### src/rtl/tg_bus_event_capture.sv
// Cartridge bus event capture: synchronizes and de-glitches the bus strobes, turns completed
// write cycles (and optionally read cycles) into events, and queues them in a FWFT FIFO.
module tg_bus_event_capture #(
    parameter int unsigned FILT     = 3,
    parameter int unsigned DEPTH    = 4,
    parameter bit          CAP_RD   = 1'b0,
    parameter logic [20:0] WIN_MASK = 21'h100000,
    parameter logic [20:0] WIN_BASE = 21'h000000
) (
    input  logic        CLK,
    input  logic        RST,
    input  logic [20:0] tg_a,
    input  logic [7:0]  tg_d,
    input  logic        tg_oe_n,
    input  logic        tg_we_n,
    output logic        ev_valid,
    input  logic        ev_ready,
    output logic        ev_wr,
    output logic [20:0] ev_addr,
    output logic [7:0]  ev_data,
    output logic [4:0]  level,
    output logic        ovf,
    output logic [7:0]  drop_cnt,
    input  logic        ovf_clr
);

    localparam int unsigned PW        = (DEPTH > 1) ? $clog2(DEPTH) : 1;
    localparam logic [3:0]  FILT_LAST = 4'(FILT - 1);
    localparam logic [3:0]  FILT_CNT  = 4'(FILT);
    localparam logic [4:0]  DEPTH_L   = 5'(DEPTH);
    localparam logic [PW-1:0] PTR_ONE = PW'(1);

    typedef enum logic [1:0] {
        StDisarm,
        StIdle,
        StWrAct,
        StRdAct
    } state_e;

    // ------------------------------------------------------------------
    // Input synchronizers and pin register stage
    // ------------------------------------------------------------------
    logic        oe_s1_q, oe_s2_q, we_s1_q, we_s2_q;
    logic [20:0] a_q;
    logic [7:0]  d_q;

    always_ff @(posedge CLK) begin
        if (RST) begin
            oe_s1_q <= 1'b1;
            oe_s2_q <= 1'b1;
            we_s1_q <= 1'b1;
            we_s2_q <= 1'b1;
            a_q     <= '0;
            d_q     <= '0;
        end else begin
            oe_s1_q <= tg_oe_n;
            oe_s2_q <= oe_s1_q;
            we_s1_q <= tg_we_n;
            we_s2_q <= we_s1_q;
            a_q     <= tg_a;
            d_q     <= tg_d;
        end
    end

    // ------------------------------------------------------------------
    // Glitch filters: level follows only after FILT consecutive samples
    // ------------------------------------------------------------------
    logic       oe_f_q, we_f_q;
    logic [3:0] oe_cnt_q, we_cnt_q;

    always_ff @(posedge CLK) begin
        if (RST) begin
            oe_f_q   <= 1'b1;
            we_f_q   <= 1'b1;
            oe_cnt_q <= '0;
            we_cnt_q <= '0;
        end else begin
            if (oe_s2_q == oe_f_q) begin
                oe_cnt_q <= '0;
            end else if (oe_cnt_q == FILT_LAST) begin
                oe_f_q   <= oe_s2_q;
                oe_cnt_q <= '0;
            end else begin
                oe_cnt_q <= oe_cnt_q + 4'd1;
            end

            if (we_s2_q == we_f_q) begin
                we_cnt_q <= '0;
            end else if (we_cnt_q == FILT_LAST) begin
                we_f_q   <= we_s2_q;
                we_cnt_q <= '0;
            end else begin
                we_cnt_q <= we_cnt_q + 4'd1;
            end
        end
    end

    // ------------------------------------------------------------------
    // Arming: the filters start at "deasserted" out of reset, so DISARM waits
    // until FILT real (post-reset) synchronized samples show both strobes high.
    // ------------------------------------------------------------------
    state_e     state_q, state_d;
    logic [1:0] warm_q;
    logic [3:0] arm_cnt_q;
    logic       armed;

    assign armed = (arm_cnt_q == FILT_CNT);

    always_ff @(posedge CLK) begin
        if (RST) begin
            warm_q    <= '0;
            arm_cnt_q <= '0;
        end else begin
            warm_q <= {warm_q[0], 1'b1};
            if ((state_q != StDisarm) || !warm_q[1] || !(we_s2_q && oe_s2_q)) begin
                arm_cnt_q <= '0;
            end else if (!armed) begin
                arm_cnt_q <= arm_cnt_q + 4'd1;
            end
        end
    end

    // ------------------------------------------------------------------
    // Bus cycle FSM
    // ------------------------------------------------------------------
    logic        cap_en;
    logic        push_req;
    logic        push_wr;
    logic [20:0] push_addr;
    logic [7:0]  push_data;
    logic [20:0] cap_addr_q;
    logic [7:0]  cap_data_q;

    always_ff @(posedge CLK) begin
        if (RST) begin
            state_q    <= StDisarm;
            cap_addr_q <= '0;
            cap_data_q <= '0;
        end else begin
            state_q <= state_d;
            if (cap_en) begin
                cap_addr_q <= a_q;
                cap_data_q <= d_q;
            end
        end
    end

    always_comb begin
        state_d   = state_q;
        cap_en    = 1'b0;
        push_req  = 1'b0;
        push_wr   = 1'b0;
        push_addr = cap_addr_q;
        push_data = cap_data_q;
        case (state_q)
            StDisarm: begin
                if (armed && we_f_q && oe_f_q) begin
                    state_d = StIdle;
                end
            end
            StIdle: begin
                if (!we_f_q) begin
                    state_d = StWrAct;
                    cap_en  = 1'b1;
                end else if (!oe_f_q) begin
                    state_d   = StRdAct;
                    push_req  = CAP_RD;
                    push_addr = a_q;
                    push_data = '0;
                end
            end
            StWrAct: begin
                if (we_f_q) begin
                    state_d  = StIdle;
                    push_req = 1'b1;
                    push_wr  = 1'b1;
                end else begin
                    cap_en = 1'b1;
                end
            end
            StRdAct: begin
                // A write taking over a read cycle must not emit another read event
                if (!we_f_q) begin
                    state_d = StWrAct;
                    cap_en  = 1'b1;
                end else if (oe_f_q) begin
                    state_d = StIdle;
                end
            end
            default: state_d = StDisarm;
        endcase
    end

    // ------------------------------------------------------------------
    // Event FIFO (first-word-fall-through)
    // ------------------------------------------------------------------
    logic          mem_wr   [DEPTH];
    logic [20:0]   mem_addr [DEPTH];
    logic [7:0]    mem_data [DEPTH];
    logic [PW-1:0] wr_ptr_q, rd_ptr_q;
    logic [4:0]    count_q;
    logic [7:0]    drop_q;
    logic          ovf_q;
    logic          in_win, push, pop, full, push_ok, drop;

    assign in_win  = ((push_addr & WIN_MASK) == WIN_BASE);
    assign push    = push_req && in_win;
    assign full    = (count_q == DEPTH_L);
    assign pop     = ev_valid && ev_ready;
    assign push_ok = push && (!full || pop);
    assign drop    = push && full && !pop;

    always_ff @(posedge CLK) begin
        if (push_ok) begin
            mem_wr[wr_ptr_q]   <= push_wr;
            mem_addr[wr_ptr_q] <= push_addr;
            mem_data[wr_ptr_q] <= push_data;
        end
    end

    always_ff @(posedge CLK) begin
        if (RST) begin
            wr_ptr_q <= '0;
            rd_ptr_q <= '0;
            count_q  <= '0;
        end else begin
            if (push_ok) begin
                wr_ptr_q <= wr_ptr_q + PTR_ONE;
            end
            if (pop) begin
                rd_ptr_q <= rd_ptr_q + PTR_ONE;
            end
            case ({push_ok, pop})
                2'b10:   count_q <= count_q + 5'd1;
                2'b01:   count_q <= count_q - 5'd1;
                default: count_q <= count_q;
            endcase
        end
    end

    // Clear has priority over a coincident drop
    always_ff @(posedge CLK) begin
        if (RST || ovf_clr) begin
            ovf_q  <= 1'b0;
            drop_q <= '0;
        end else if (drop) begin
            ovf_q <= 1'b1;
            if (drop_q != 8'hFF) begin
                drop_q <= drop_q + 8'd1;
            end
        end
    end

    // Head fields read as zero while the FIFO is empty
    assign ev_valid = (count_q != 5'd0);
    assign ev_wr    = ev_valid & mem_wr[rd_ptr_q];
    assign ev_addr  = ev_valid ? mem_addr[rd_ptr_q] : 21'd0;
    assign ev_data  = ev_valid ? mem_data[rd_ptr_q] : 8'd0;
    assign level    = count_q;
    assign ovf      = ovf_q;
    assign drop_cnt = drop_q;

endmodule

### config.mk
export PLATFORM = asap7
export DESIGN_NAME = tg_bus_event_capture
export DESIGN_NICKNAME = d
export VERILOG_FILES = /design/src/rtl/tg_bus_event_capture.sv
export SDC_FILE = /design/constraint.sdc
export NUM_CORES = 1
export LEC_CHECK = 0
export ABC_AREA = 1
export BUFFER_PORTS_ARGS = -buffer_cell BUFx2_ASAP7_75t_R
export CAP_MARGIN = 20
export CORE_ASPECT_RATIO = 0.6
export CORE_UTILIZATION = 38
export CORNER = TC
export DETAILED_ROUTE_END_ITERATION = 10
export SYNTH_ARGS = -nofsm -noshare
export SYNTH_HDL_FRONTEND = slang
export SYNTH_SLANG_ARGS = --single-unit
### constraint.sdc
# times in ps, capacitances in fF
create_clock -name CLK -period 442 [get_ports CLK]
set_input_delay 22.1 -clock CLK [delete_from_list [all_inputs] [get_ports CLK]]
set_output_delay 22.1 -clock CLK [all_outputs]
set_load 0.5 [all_outputs]
---- After elaboration in Yosys (flattened, before gate mapping) ----
Memory sizes are Yosys's and may differ from the RTL's. A register that Yosys moved wholly into a read port is not among the register bits.
Cells that the tools add are included.
storage, ports and cells
  word-level logic and storage cells ...... 109
  input bits .............................. 35
  memories ................................ 3
  output and inout port bits .............. 45
  flip-flop bits (word level) ............. 98
  RAM bits ................................ 120
cells by class
  add/sub/neg operators ................... 8
  bitwise operators ....................... 3
  reductions and logical operators ........ 29
  equal/unequal tests ..................... 16
  mux-type cells .......................... 29
memories
  memory    depth  width  rd ports  clocked after memory_dff  write ports  line  text
  mem_addr  4      21     1         1                         1            198   logic [20:0] mem_addr [DEPTH];
  mem_data  4      8      1         1                         1            199   logic [7:0] mem_data [DEPTH];
  mem_wr    4      1      1         1                         1            197   logic mem_wr [DEPTH];
operator list
  kind                                               count
  two-way mux 21 bit                                 4
  two-way mux 8 bit                                  4
  two-way mux 2 bit                                  12
  zero test 21 bit                                   1
  adder 4 x 1 -> 4 bit (second input constant)       3
  == test 4 x 2 -> 1 bit (second input constant)     3
  case mux 5 bit (2 select lines)                    1
  OR reduction 3 bit                                 3
  adder 8 x 1 -> 8 bit (second input constant)       1
  logical AND 1 bit                                  8
  inequality test 8 bit (second input constant)      1
  case mux 2 bit (4 select lines)                    1
  two-way mux 1 bit                                  7
  == test 2 bit (second input constant)              3
  inequality test 3 bit (second input constant)      2
  AND reduction 2 bit                                3
  adder 5 x 1 -> 5 bit (second input constant)       1
  == test 5 x 3 -> 1 bit (second input constant)     1
  nonzero test 5 bit                                 1
  subtractor 5 x 1 -> 5 bit (second input constant)  1
  adder 2 x 1 -> 2 bit (second input constant)       2
  == test 2 x 1 -> 1 bit (second input constant)     2
  zero test 1 bit                                    4
  logical OR 1 bit                                   4
  other kinds (8)                                    12

---- Logic depth before layout (Yosys ltp) ----
Gate-level depths: netlist of run 1.
  word-level depth ........................ 8
  gate-level depth with buffers ........... 16
  depth with buffers taken out ............ 15

---- Worst setup path after synthesis of run 1 ----
OpenSTA, ideal clock, no wires.
  path type ............................... register to register
  start ................................... register count_q[4], in the netlist level[4]
  end ..................................... register count_q[3], in the netlist level[3]
  data required time ...................... 421.6 ps
  cell stages (with the launch flop) ...... 16
  arrival ................................. 389.5 ps
  clock period less this slack ............ 409.9 ps
  setup time .............................. 20.4 ps
  path slack .............................. 32.1 ps
  path buffers ............................ 1
  cell sequence ........................... DFFHQNx1 > AND3x1 > AO21x1 > BUFx2 > INVx1 > NAND2x1 > INVx1 > FAx1 > INVx1 > FAx1 > INVx1 > AOI21x1 > NOR2x1 > NAND2x1 > OAI21x1 > NOR2x1
on the way
  longest elaborated chain between the ends .. 6
  elaborated cells on any way between the ends .. 10
  those cells by class .................... 3 x eq/ne; 1 x mux; 6 x reduce/logical
ends and longest elaborated chain
  what                                                                   line      text
  start: declaration                                                     201       logic [4:0] count_q;
  start signal: assignment                                               234       2'b10: count_q <= count_q + 5'd1;
  start signal: assignment                                               235       2'b01: count_q <= count_q - 5'd1;
  start signal: assignment                                               236       default: count_q <= count_q;
  == test 5 x 3 -> 1 bit or nonzero test 5 bit (tied branches)           208, 255
  zero test 1 bit or logical AND 1 bit (tied branches)                   210, 209
  logical OR 1 bit                                                       210       assign push_ok = push && (!full || pop);
  logical AND 1 bit                                                      210
  == test 2 x 1 -> 1 bit or == test 2 bit (tied branches)                233       case ({push_ok, pop})
  case mux 5 bit (2 select lines) or nonzero test 2 bit (tied branches)  --
Parallel ways exist; a longest one is shown, timed or not.
A chain may end at the register's enable or synchronous reset.

---- Worst setup path after layout of run 1 ----
  start ................................... register we_f_q
  end ..................................... register count_q[3], in the netlist level[3]
on the way
  longest elaborated chain between the ends .. 7
  elaborated cells on any way between the ends .. 11
  those cells by class .................... 2 x eq/ne; 5 x mux; 4 x reduce/logical
ends and longest elaborated chain
  what                                                                   line  text
  start: declaration                                                     68    logic oe_f_q, we_f_q;
  start signal: assignment                                               90    we_f_q <= we_s2_q;
  two-way mux 21 bit                                                     162   if (!we_f_q) begin
  two-way mux 21 bit                                                     155   case (state_q)
  zero test 21 bit                                                       206   assign in_win = ((push_addr & WIN_MASK) == WIN_BASE);
  logical AND 1 bit *                                                    207   assign push = push_req && in_win;
  logical AND 1 bit *                                                    210
  == test 2 x 1 -> 1 bit or == test 2 bit (tied branches)                233
  case mux 5 bit (2 select lines) or nonzero test 2 bit (tied branches)  --
Every way passes the cells marked *; elsewhere a longest branch is shown, timed or not.

==> metrics.log, run 1 <==
INFO  metric status = completed
INFO  metric cts.sinks = 220
INFO  metric clock_skew = 8.80 ps
INFO  metric fin_nets = 1,227
INFO  metric critical_path.max_fanout = 6
INFO  metric slew_headroom = 21.9%
INFO  metric timing.critical_path.from_type = flip-flop
INFO  metric grt_pass1_wl = 4.11 mm
INFO  metric clock_latency = 83 ps
INFO  metric layout_commonest_cell = DFFHQNx1_ASAP7_75t_R
INFO  metric first_pass_iters = 3
INFO  metric placementRows = 54
INFO  metric die_height = 16.8 um
INFO  metric grt_util_all_layers = 6.93%
INFO  metric worst_slew_pin_slew = 250 ps
INFO  metric upper_clock_frequency_limit = 2410 MHz
INFO  metric cts.repair.resized = 0
INFO  metric synth_area = 138 um2
INFO  metric critPathArrivalTime = 492 ps
INFO  metric remaining_drcs = 0
INFO  metric mappedNetlistNets = 1,086
INFO  metric setup_total_negative_slack = 0 ps
INFO  metric placeableCoreArea = 358 um2
INFO  metric clock_path_buffers = 3
INFO  metric period_needed = 415 ps
INFO  metric cts_max_level = 1
INFO  metric floorplan.initialDensity = 38.6%
INFO  metric tritoncts = done
INFO  metric hold_path_depth = 5
INFO  metric final_layout_size_suffix_gt1_share = 32.6%
INFO  metric cts_post_setup_buffers_inserted = 0
INFO  metric route.vias.total = 8,958
INFO  metric synthesis_stage_register_bit_count = 220
INFO  metric grt_setup_unrepaired = no
INFO  metric gp_routability_congestion = 0.530
INFO  metric design.die.area = 447 um2
INFO  metric numCtsBuffers = 13
INFO  metric synth_async_sr_flop_share = 0%
INFO  metric worst_case_vdd_ir_drop = 3.37 mV
INFO  metric floorplan.die.width = 26.6 um
INFO  metric detail-route-antenna-nets = 0
INFO  metric clock-root-buffer = BUFx8_ASAP7_75t_R
INFO  metric grt_overflow = 0
INFO  metric max_cap_violations = 0
INFO  metric timing.reg2reg.worst_path_depth = 15
INFO  metric nFillCells = 1,787
INFO  metric end_kind = flip-flop
INFO  metric synth.yosys.seq_area_share = 46.4%
INFO  metric critPathKind = reg -> reg
INFO  metric hold_path_class = in -> reg
INFO  metric synthesis.instances = 1,049
INFO  metric cellLeakagePower = 147 nW
INFO  metric timing.final.setup_violations = 0
INFO  metric start_point_of_the_critical_path = we_f_q$_SDFFE_PP1P_
INFO  metric ports_placed_on_the_boundary = 80
INFO  metric critical_path.reg2reg.startpoint = we_f_q$_SDFFE_PP1P_
INFO  metric detailedPlacementHpwl = 1.61 mm
INFO  metric sequential_cell_area = 64.2 um2
INFO  metric antenna_cells = 0
INFO  metric cp.required = 519 ps
INFO  metric hold_start = tg_a[16]
INFO  metric io_buffers = 79
INFO  metric drt_first_iter_violations = 192
INFO  metric clkSlewWorstSetupHoldPaths = 19 ps
INFO  metric ys_warn_count = 1
INFO  metric post_drt_wl_per_cell = 1.95 um
INFO  metric ys.flop_type = DFFHQNx1_ASAP7_75t_R
INFO  metric power_per_cell_area = 11,900 nW/um2
INFO  metric finalMaxSlewViolations = 0
INFO  metric finish.utilization = 43.3%
INFO  metric layout-area-overhead-vs-synth = 12.2%
INFO  metric mostFrequentLayoutCells = 219 x DFFHQNx1_ASAP7_75t_R, 185 x AO21x1_ASAP7_75t_R, 181 x BUFx2_ASAP7_75t_R, 117 x NAND2x1_ASAP7_75t_R, 114 x NOR2x1_ASAP7_75t_R
INFO  metric finalCritPeriodShare = 93.9%
INFO  metric finalHoldViolCount = 0
INFO  metric syn-mean-instance-area = 0.132 um2
INFO  metric grt_start_max_net_pins = 61
INFO  metric via_count_of_the_first_global_routing_pass = 8,304
INFO  metric post_synth_num_cell_types = 31
INFO  metric multi_input_area = 64.4 um2
INFO  metric wl = 2.55 mm
INFO  metric vias_per_cell = 6.87
==> layer usage <==
metal / global-route usage (%) / wire length, um / vias up
M6: 0 / 0 / 0
M2: 17.8 / 1190 / 4877
M4: 1.54 / 144 / 75
M3: 13.3 / 1150 / 300
M1: - / - / 3706
M5: 1.19 / 63 / 0
M7: 0 / 0 / -
==> synthesized netlist by cell type (4+ instances only) <==
| library cell | n | area (um2) |
|---|---|---|
| BUFx2_ASAP7_75t_R | 56 | 4.08 |
| AO21x1_ASAP7_75t_R | 186 | 16.3 |
| INVx1_ASAP7_75t_R | 80 | 3.50 |
| OA21x2_ASAP7_75t_R | 64 | 6.53 |
| AOI21x1_ASAP7_75t_R | 39 | 4.55 |
| BUFx3_ASAP7_75t_R | 5 | 0.437 |
| NOR2x2_ASAP7_75t_R | 4 | 0.583 |
| NOR2x1_ASAP7_75t_R | 114 | 9.97 |
| OAI21x1_ASAP7_75t_R | 17 | 1.98 |
| AND3x1_ASAP7_75t_R | 14 | 1.22 |
| NAND2x1_ASAP7_75t_R | 117 | 10.2 |
| AND2x2_ASAP7_75t_R | 41 | 3.59 |
| DFFHQNx1_ASAP7_75t_R | 220 | 64.2 |
| BUFx6f_ASAP7_75t_R | 6 | 0.875 |
| AO21x2_ASAP7_75t_R | 20 | 2.04 |
| OA211x2_ASAP7_75t_R | 30 | 3.50 |
| OR3x1_ASAP7_75t_R | 8 | 0.700 |
==> kinds of logic (layout without fill, tap and decap cells) <==
group / Yosys count / count (layout) / share of synthesized area (%)
xor gates and xnor gates: 5 / 5 / 0.579
DFF: 220 / 220 / 46.4
buffers and inverters: 152 / 298 / 7.09
adders and majority gates: 2 / 2 / 0.295
AOI/OAI and AO/OA: 357 / 357 / 25.3
and+or+nand+nor: 313 / 313 / 20.3
==> sequential cells by signal, indices dropped and copies added, names as in the netlist, named ones only <==
register,flops
oe_f_q,1
d_q,8
oe_s2_q,1
mem_wr,4
we_cnt_q,4
we_f_q,1
arm_cnt_q,4
state_q,2
mem_data,32
ovf,1
oe_s1_q,1
we_s2_q,1
rd_ptr_q,2
we_s1_q,1
drop_cnt,8
oe_cnt_q,4
cap_data_q,8
level,5
mem_addr,84
warm_q,2
a_q,21
cap_addr_q,21
wr_ptr_q,2
==> critical path: stages, from the launching register on <==
cell	delay, ps
DFFHQNx1_ASAP7_75t_R	82
INVx2_ASAP7_75t_R	25
NAND2x1_ASAP7_75t_R	16
NOR2x1_ASAP7_75t_R	18
OAI21x1_ASAP7_75t_R	18
NAND2x1_ASAP7_75t_R	23
INVx1_ASAP7_75t_R	26
FAx1_ASAP7_75t_R	36
INVx1_ASAP7_75t_R	24
FAx1_ASAP7_75t_R	38
INVx1_ASAP7_75t_R	19
AOI21x1_ASAP7_75t_R	16
NOR2x1_ASAP7_75t_R	15
NAND2x1_ASAP7_75t_R	16
AND2x2_ASAP7_75t_R	26
NOR2x1_ASAP7_75t_R	10
==> power by group <==
part / switching [mW] / total [mW] / internal (mW) / leakage (nW)
sequential: 0.0665 / 0.830 / 0.764 / 48.6
combinational: 0.309 / 0.610 / 0.300 / 91.5
clock: 0.206 / 0.414 / 0.208 / 7.13
total: 0.582 / 1.85 / 1.27 / 147
==> final timing paths <==
kind / to / slack [ps]
max: level[3]$_SDFFE_PP0P_ / 27
min: a_q[16]$_SDFF_PP0_ / 9
max reg2reg: level[3]$_SDFFE_PP0P_ / 27
min reg2reg: we_s2_q$_SDFF_PP1_ / 42
==> metrics by stage <==
stage                     hold WS [ps]  setup slack, ps  power [mW]  cell area [um2]  std cells
final                             8.84             27.1        1.85              155       1303
after global routing              3.95             4.61        1.92              155       1303
after CTS                        0.994             25.2        1.87              155       1302
after detailed placement          46.1             25.6        1.45              143       1183
after global placement            46.0             34.6        1.45              143       1183
after floorplan                   29.1             32.1        1.35              138       1049
==> layout make-up <==
type	count	share of cell area, %
clock inverter	3	0.366
multi-input combinational	677	41.5
sequential	220	41.3
clock buffer	17	2.76
timing repair buffer	196	9.63
inverter	82	2.36
tap	108	2.03
==> what timing repair did <==
action,in CTS,in global routing
hold buffers,99,1
endpoints found under the setup margin,0,0
endpoints found under the hold margin,46,3
No activity file was read; power rests on OpenSTA's default activity.
==> run 2, diff against run 1 <==
--- a/config.mk
+++ b/config.mk
@@ -9,9 +9,11 @@
 export BUFFER_PORTS_ARGS = -buffer_cell BUFx2_ASAP7_75t_R
 export CAP_MARGIN = 20
 export CORE_ASPECT_RATIO = 0.6
-export CORE_UTILIZATION = 38
+export CORE_UTILIZATION = 40
 export CORNER = TC
 export DETAILED_ROUTE_END_ITERATION = 10
+export PLACE_DENSITY_LB_ADDON = 0.15
+export SETUP_SLACK_MARGIN = 20.0
 export SYNTH_ARGS = -nofsm -noshare
 export SYNTH_HDL_FRONTEND = slang
 export SYNTH_SLANG_ARGS = --single-unit
==> run 2 against run 1 <==
Routed wire length increased by 1.4%. Cell count decreased by 0.54%. Clock-buffer cell count unchanged. Global-route usage increased by 0.49 points.
==> metrics.log, run 2 (same netlist as run 1, synthesis figures left out) <==
INFO  metric layout_commonest_cell = DFFHQNx1_ASAP7_75t_R (unchanged)
INFO  metric die_height = 16.4 um (was 16.8 um)
INFO  metric timing.final.setup_violations = 0 (unchanged)
INFO  metric report.power.total = 1.87 mW (was 1.85 mW)
INFO  metric fin_nets = 1,222 (was 1,227)
INFO  metric detail-route-antenna-nets = 0 (unchanged)
INFO  metric detailedPlacementHpwl = 1.60 mm (was 1.61 mm)
INFO  metric grt_util_all_layers = 7.43% (was 6.93%)
INFO  metric route.vias.total = 9,059 (was 8,958)
INFO  metric timing.critical_path.from_type = flip-flop (unchanged)
INFO  metric layout-area-overhead-vs-synth = 12.0% (was 12.2%)
INFO  metric wl = 2.58 mm (was 2.55 mm)
INFO  metric placeableCoreArea = 343 um2 (was 358 um2)
INFO  metric critPathKind = reg -> reg (unchanged)
INFO  metric cts_max_level = 1 (unchanged)
INFO  metric routed-wl-m4 = 155 um (was 144 um)
INFO  metric floorplan.die.width = 26.0 um (was 26.6 um)
INFO  metric finalHoldViolCount = 0 (unchanged)
INFO  metric cpPeakStageDelay = 62 ps (was 82 ps)
INFO  metric vias_per_cell = 6.99 (was 6.87)
INFO  metric post-route-cell-area = 155 um2 (about the same)
INFO  metric ports_placed_on_the_boundary = 80 (unchanged)
INFO  metric floorplan.initialDensity = 40.3% (was 38.6%)
INFO  metric remaining_drcs = 0 (unchanged)
INFO  metric hold_path_class = in -> reg (unchanged)
INFO  metric cts.sinks = 220 (unchanged)
INFO  metric slew_headroom = 23.1% (was 21.9%)
INFO  metric worst_case_vdd_ir_drop = 3.92 mV (was 3.37 mV)
INFO  metric mostFrequentLayoutCells = 219 x DFFHQNx1_ASAP7_75t_R, 185 x AO21x1_ASAP7_75t_R, 176 x BUFx2_ASAP7_75t_R, 117 x NAND2x1_ASAP7_75t_R, 114 x NOR2x1_ASAP7_75t_R (was 219 x DFFHQNx1_ASAP7_75t_R, 185 x AO21x1_ASAP7_75t_R, 181 x BUFx2_ASAP7_75t_R, 117 x NAND2x1_ASAP7_75t_R, 114 x NOR2x1_ASAP7_75t_R)
INFO  metric critPathArrivalTime = 472 ps (was 492 ps)
INFO  metric registers.top_by_ff_count = mem_addr (unchanged)
INFO  metric tritoncts = done (unchanged)
INFO  metric status = completed (unchanged)
INFO  metric final_layout_size_suffix_gt1_share = 32.4% (was 32.6%)
INFO  metric clkSlewWorstSetupHoldPaths = 17 ps (was 19 ps)
INFO  metric max_cap_violations = 0 (unchanged)
INFO  metric timing.critical_path.max_delay_family = simple AND/OR/NAND/NOR gates (unchanged)
INFO  metric m3_wirelength = 1.15 mm (about the same)
INFO  metric worst_slew_pin_slew = 246 ps (was 250 ps)
INFO  metric grt_overflow = 0 (unchanged)
INFO  metric reg_top3 = mem_addr x84, mem_data x32 (unchanged)
INFO  metric period_needed = 397 ps (was 415 ps)
INFO  metric route.top_layer_used = M5 (unchanged)
INFO  metric clock_skew = 6.49 ps (was 8.80 ps)
INFO  metric numCtsBuffers = 13 (unchanged)
INFO  metric clock_path_buffers = 3 (unchanged)
INFO  metric critPathSlowestCell = DFFHQNx1_ASAP7_75t_R (unchanged)
INFO  metric number_of_buffers_and_inverters_on_the_critical_path = 4 (unchanged)
INFO  metric io_buffers = 79 (unchanged)
INFO  metric clock-root-buffer = BUFx8_ASAP7_75t_R (unchanged)
INFO  metric drt_first_iter_violations = 165 (was 192)
INFO  metric power_per_cell_area = 12,100 nW/um2 (was 11,900 nW/um2)
INFO  metric first_pass_iters = 3 (unchanged)
INFO  metric cellLeakagePower = 148 nW (was 147 nW)
INFO  metric post_drt_wl_per_cell = 1.99 um (was 1.95 um)
INFO  metric design.die.area = 427 um2 (was 447 um2)
INFO  metric grt_pass1_wl = 4.16 mm (was 4.11 mm)
INFO  metric gp_routability_congestion = 0.536 (was 0.530)
INFO  metric placedInstanceArea = 143 um2 (about the same)
INFO  metric grt_setup_unrepaired = no (unchanged)
INFO  metric upper_clock_frequency_limit = 2520 MHz (was 2410 MHz)
INFO  metric via_count_of_the_first_global_routing_pass = 8,538 (was 8,304)
INFO  metric clock_latency = 80 ps (was 83 ps)
INFO  metric antenna_cells = 0 (unchanged)
INFO  metric cp.required = 517 ps (was 519 ps)
INFO  metric placementRows = 53 (was 54)
INFO  metric cells_traversed_along_the_worst_timing_path = AND3x1, AO21x1, INVx1, NAND2x1, INVx2, FAx1, INVx1, FAx1, INVx1, AOI21x1, NOR2x1, NAND2x1, AND2x2, NOR2x1 (was INVx2, NAND2x1, NOR2x1, OAI21x1, NAND2x1, INVx1, FAx1, INVx1, FAx1, INVx1, AOI21x1, NOR2x1, NAND2x1, AND2x2, NOR2x1)
INFO  metric finalCritPeriodShare = 89.9% (was 93.9%)
INFO  metric grt_start_max_net_pins = 61 (unchanged)
INFO  metric largest_register_ff_count = 84 (unchanged)
INFO  metric setup_total_negative_slack = 0 ps (unchanged)
INFO  metric cpMostUsedCell = INVx1_ASAP7_75t_R
INFO  metric end_kind = flip-flop (unchanged)
INFO  metric finalMaxSlewViolations = 0 (unchanged)
INFO  metric routedLengthm2 = 1.19 mm (about the same)
INFO  metric finish.utilization = 45.2% (was 43.3%)
INFO  metric critical_path.max_fanout = 4 (was 6)
run 2: worst min-delay path, cell delays in order:
cell and delay, ps:
BUFx2_ASAP7_75t_R 15, INVx1_ASAP7_75t_R 10, OR3x1_ASAP7_75t_R 34, AND3x1_ASAP7_75t_R 18
run 2: report_power, final:
part,internal [mW],switching (mW)
Clock,0.221,0.202
Combinational,0.303,0.311
Sequential,0.764,0.0664
Total,1.29,0.579
run 2: final cells by class:
cell class | instances | area, um2
clock buffers | 17 | 4.56
inverters | 82 | 3.69
repair buffers | 191 | 14.7
flip-flops and latches | 220 | 64.2
fillers | 1765 | 188
well taps | 106 | 3.09
multi-input cells | 677 | 64.4
clock inverters | 3 | 0.248
run 2: through the flow:
| stage | setup slack [ps] | std cells | hold slack [ps] |
|---|---|---|---|
| final | 44.6 | 1296 | 3.77 |
| after CTS | 33.0 | 1294 | 0.975 |
| after global routing | 23.5 | 1296 | 1.13 |
| after floorplan | 32.1 | 1049 | 29.1 |
| after detailed placement | 31.2 | 1178 | 46.0 |
| after global placement | 38.7 | 1178 | 46.1 |
run 2: path summary, 6_finish.rpt:
path / from / to / slack [ps] / cells past startpoint
worst min register to register: we_s1_q$_SDFF_PP1_ / we_s2_q$_SDFF_PP1_ / 45 / 1
worst max-delay path: level[4]$_SDFFE_PP0P_ / level[3]$_SDFFE_PP0P_ / 45 / 14
worst max register to register: level[4]$_SDFFE_PP0P_ / level[3]$_SDFFE_PP0P_ / 45 / 14
worst min-delay path: ev_ready / flip-flop / 4 / 4
run 2: what timing repair did:
item / CTS / global route
endpoints found under the setup margin: 0 / 1
hold buffers: 96 / 0
resized for setup: 0 / 2
hold endpoints to repair: 43 / 0
setup buffers: 0 / 2
run 2: per-layer routing:
metal,up-vias,global-route usage (%)
M7,-,0
M6,0,0
M5,0,1.45
M4,79,1.76
M3,315,14.3
M2,4969,18.7
M1,3696,-
==> run 3, diff against run 2 <==
--- a/config.mk
+++ b/config.mk
@@ -5,12 +5,12 @@
 export SDC_FILE = /design/constraint.sdc
 export NUM_CORES = 1
 export LEC_CHECK = 0
-export ABC_AREA = 1
 export BUFFER_PORTS_ARGS = -buffer_cell BUFx2_ASAP7_75t_R
 export CAP_MARGIN = 20
 export CORE_ASPECT_RATIO = 0.6
 export CORE_UTILIZATION = 40
 export CORNER = TC
+export CTS_CLUSTER_SIZE = 30
 export DETAILED_ROUTE_END_ITERATION = 10
 export PLACE_DENSITY_LB_ADDON = 0.15
 export SETUP_SLACK_MARGIN = 20.0
==> run 3 against run 2 <==
Routed wire length fell by 2.1%. Clock power down 3%. Synthesized cell count is 1.1% higher. First-iteration DRC count increased by 4.8%. Critical path type unchanged. Critical endpoint unchanged. Largest cell class is now registers. Highest routed layer unchanged.
==> metrics.log, run 3 <==
INFO  metric worst_case_vdd_ir_drop = 2.62 mV (was 3.92 mV)
INFO  metric wl = 2.53 mm (was 2.58 mm)
INFO  metric largest_register_ff_count = 84 (unchanged)
INFO  metric critical_path.max_fanout = 5 (was 4)
INFO  metric worst_slew_pin_slew = 216 ps (was 246 ps)
INFO  metric clock_skew = 7.80 ps (was 6.49 ps)
INFO  metric antenna_cells = 0 (unchanged)
INFO  metric pwr-share-comb = 30.0% (was 32.9%)
INFO  metric status = completed (unchanged)
INFO  metric remaining_drcs = 0 (unchanged)
INFO  metric intPower = 1.07 mW (was 1.29 mW)
INFO  metric post_cts_hold_buffer_count = 100 (was 96)
INFO  metric critPathArrivalTime = 459 ps (was 472 ps)
INFO  metric registers.top_by_ff_count = mem_addr (unchanged)
INFO  metric finish.utilization = 45.3% (was 45.2%)
INFO  metric ports_placed_on_the_boundary = 80 (unchanged)
INFO  metric detail-route-antenna-nets = 0 (unchanged)
INFO  metric clock_power_share = 27.9% (was 22.7%)
INFO  metric synthesis.instances = 1,061 (was 1,049)
INFO  metric drt_first_iter_violations = 173 (was 165)
INFO  metric cts_post_setup_buffers_inserted = 0 (unchanged)
INFO  metric p_sw_share = 27.0% (was 31.0%)
INFO  metric ys.flop_type = DFFHQNx1_ASAP7_75t_R (unchanged)
INFO  metric seq_power_share = 42.1% (was 44.5%)
INFO  metric cellLeakagePower = 153 nW (was 148 nW)
INFO  metric grt_setup_unrepaired = no (unchanged)
INFO  metric detailedPlacementHpwl = 1.55 mm (was 1.60 mm)
INFO  metric max_cap_violations = 0 (unchanged)
INFO  metric floorplan.die.width = 26.0 um (about the same)
INFO  metric synth_top_area_share = 46.3% (was 46.4%)
INFO  metric mostFrequentLayoutCells = 219 x DFFHQNx1_ASAP7_75t_R, 182 x BUFx2_ASAP7_75t_R, 180 x NAND2x1_ASAP7_75t_R, 125 x INVx1_ASAP7_75t_R, 111 x OA21x2_ASAP7_75t_R (was 219 x DFFHQNx1_ASAP7_75t_R, 185 x AO21x1_ASAP7_75t_R, 176 x BUFx2_ASAP7_75t_R, 117 x NAND2x1_ASAP7_75t_R, 114 x NOR2x1_ASAP7_75t_R)
INFO  metric synth_async_sr_flop_share = 0% (unchanged)
INFO  metric clock_latency = 82 ps (was 80 ps)
INFO  metric synth_area = 138 um2 (about the same)
INFO  metric synthTopCellsByArea = DFFHQNx1_ASAP7_75t_R 46%, NAND2x1_ASAP7_75t_R 11%, OA21x2_ASAP7_75t_R 8.2% (was DFFHQNx1_ASAP7_75t_R 46%, AO21x1_ASAP7_75t_R 12%, NAND2x1_ASAP7_75t_R 7.4%)
INFO  metric setup_total_negative_slack = 0 ps (unchanged)
INFO  metric final_layout_size_suffix_gt1_share = 40.7% (was 32.4%)
INFO  metric timing.final.setup_violations = 0 (unchanged)
INFO  metric mappedNetlistNets = 1,098 (was 1,086)
INFO  metric clock_path_buffers = 3 (unchanged)
INFO  metric ys_warn_count = 1 (unchanged)
INFO  metric synth_area_leader_cell = DFFHQNx1_ASAP7_75t_R (unchanged)
INFO  metric gp_routability_congestion = 0.536 (about the same)
INFO  metric io_buffers = 79 (unchanged)
INFO  metric post_synth_num_cell_types = 27 (was 31)
INFO  metric cts_max_level = 1 (unchanged)
INFO  metric fin_nets = 1,237 (was 1,222)
INFO  metric grt_util_all_layers = 7.26% (was 7.43%)
INFO  metric clkSlewWorstSetupHoldPaths = 19 ps (was 17 ps)
INFO  metric via_count_of_the_first_global_routing_pass = 8,162 (was 8,538)
INFO  metric layout_commonest_cell = DFFHQNx1_ASAP7_75t_R (unchanged)
INFO  metric upper_clock_frequency_limit = 2540 MHz (was 2520 MHz)
INFO  metric placeableCoreArea = 343 um2 (unchanged)
INFO  metric layout-area-overhead-vs-synth = 12.3% (was 12.0%)
INFO  metric route.vias.total = 8,855 (was 9,059)
INFO  metric synthesis_stage_register_bit_count = 220 (unchanged)
INFO  metric finalMaxSlewViolations = 0 (unchanged)
INFO  metric post_drt_wl_per_cell = 1.93 um (was 1.99 um)
INFO  metric slew_headroom = 32.3% (was 23.1%)
INFO  metric end_kind = flip-flop (unchanged)
INFO  metric critPathKind = reg -> reg (unchanged)
INFO  metric synth.most_common_cell = DFFHQNx1_ASAP7_75t_R (unchanged)
INFO  metric die_height = 16.4 um (about the same)
INFO  metric power_per_cell_area = 9430 nW/um2 (was 12,100 nW/um2)
INFO  metric first_pass_iters = 3 (unchanged)
INFO  metric finalCritPeriodShare = 89.0% (was 89.9%)
INFO  metric design.die.area = 427 um2 (about the same)
INFO  metric placementRows = 53 (unchanged)
INFO  metric period_needed = 393 ps (was 397 ps)
INFO  metric grt_pass1_wl = 4.05 mm (was 4.16 mm)
INFO  metric floorplan.initialDensity = 40.3% (about the same)
INFO  metric grt_start_max_net_pins = 121 (was 61)
INFO  metric clock-root-buffer = BUFx8_ASAP7_75t_R (unchanged)
INFO  metric fin_worst_hold_slack = 6.88 ps (was 3.77 ps)
INFO  metric synth.yosys.seq_area_share = 46.3% (was 46.4%)
INFO  metric timing.critical_path.from_type = flip-flop (unchanged)
INFO  metric numCtsBuffers = 13 (unchanged)
INFO  metric synth_top_cells_by_count = 220 x DFFHQNx1_ASAP7_75t_R, 180 x NAND2x1_ASAP7_75t_R, 126 x INVx1_ASAP7_75t_R (was 220 x DFFHQNx1_ASAP7_75t_R, 186 x AO21x1_ASAP7_75t_R, 117 x NAND2x1_ASAP7_75t_R)
INFO  metric finalHoldViolCount = 0 (unchanged)
INFO  metric cts.sinks = 220 (unchanged)
INFO  metric cp.required = 507 ps (was 517 ps)
INFO  metric power.switching = 0.396 mW (was 0.579 mW)
INFO  metric reg_top3 = mem_addr x84, mem_data x32 (unchanged)
INFO  metric cts.repair.resized = 0 (unchanged)
INFO  metric vias_per_cell = 6.75 (was 6.99)
INFO  metric hold_path_class = in -> reg (unchanged)
INFO  metric grt_overflow = 0 (unchanged)
INFO  metric tritoncts = done (unchanged)
INFO  metric syn-mean-instance-area = 0.130 um2 (was 0.132 um2)
==> run 3: changes by cell type after synthesis, moves of 11 or more <==
cell and delta:
AO21x1_ASAP7_75t_R -121, OA21x2_ASAP7_75t_R +47, AO21x2_ASAP7_75t_R -20, XNOR2x2_ASAP7_75t_R +11
OA211x2_ASAP7_75t_R +62, NAND2x1_ASAP7_75t_R +63, OAI21x1_ASAP7_75t_R -15, INVx1_ASAP7_75t_R +46
AOI21x1_ASAP7_75t_R -37, NOR2x1_ASAP7_75t_R -40
==> run 3: layout make-up <==
| type | count | area (um2) |
|---|---|---|
| Inverter | 126 | 5.53 |
| Multi-Input combinational cell | 648 | 63.5 |
| Clock buffer | 19 | 4.39 |
| Fill cell | 1762 | 188 |
| Clock inverter | 2 | 0.219 |
| Timing Repair Buffer | 191 | 14.6 |
| Tap cell | 106 | 3.09 |
| Sequential cell | 220 | 64.2 |
==> run 3: final timing paths <==
check	from	endpoint	slack (ps)	cells past startpoint
setup / recovery	level[2]$_SDFFE_PP0P_	level[3]$_SDFFE_PP0P_	49	10
hold / removal	tg_a[5]	a_q[5]$_SDFF_PP0_	7	5
setup reg to reg	level[2]$_SDFFE_PP0P_	level[3]$_SDFFE_PP0P_	49	10
hold reg to reg	oe_s1_q$_SDFF_PP1_	oe_s2_q$_SDFF_PP1_	46	1
==> run 3: power by group through the flow <==
stage          Sequential, mW  Combinational (mW)  Clock, mW
6_report                0.618               0.439      0.409
5_1_grt                 0.617               0.465      0.432
4_1_cts                 0.619               0.450      0.415
3_5_place_dp            0.638               0.434          0
3_3_place_gp            0.638               0.434          0
2_1_floorplan           0.636               0.296          0
==> run 3: cell families (layout without fill, tap and decap cells) <==
group                    Yosys count  count (layout)  synth area share (%)
AND/OR/NAND/NOR                  352             352                  22.6
adder cells (fa/ha/maj)            2               2                 0.295
AO/OA/AOI/OAI                    277             277                  21.0
XOR/XNOR                          17              17                  1.97
flip-flops                       220             220                  46.3
buffers and inverters            193             338                  7.81
==> run 3: worst max-delay path, stage by stage (launching register included) <==
cell                  delay (ps)
DFFHQNx1_ASAP7_75t_R          70
AND5x1_ASAP7_75t_R            57
AOI211x1_ASAP7_75t_R          33
FAx1_ASAP7_75t_R              54
INVx1_ASAP7_75t_R             23
FAx1_ASAP7_75t_R              28
INVx1_ASAP7_75t_R             14
AND3x1_ASAP7_75t_R            17
AO32x1_ASAP7_75t_R            32
XNOR2x2_ASAP7_75t_R           29
AND2x2_ASAP7_75t_R            19
==> run 3: metal layers <==
| metal | part of all wire [%] | wire [um] | vias to the layer above | track usage, % |
|---|---|---|---|---|
| M1 | - | - | 3711 | - |
| M2 | 51 | 1290 | 4816 | 19.6 |
| M3 | 42 | 1050 | 255 | 13.1 |
| M4 | 4.7 | 119 | 73 | 1.58 |
| M5 | 2.5 | 63 | 0 | 1.18 |
| M6 | 0 | 0 | 0 | 0 |
| M7 | 0 | 0 | - | 0 |
==> run 3: through the flow <==
step                setup slack [ps]  area [um2]  power (mW)  std cells
floorplan                       76.7         138       0.932       1061
global placement                62.0         144        1.07       1191
detailed placement              52.9         144        1.07       1191
CTS                             44.6         155        1.48       1312
global route                    36.2         155        1.51       1312
finish                          48.6         155        1.47       1312
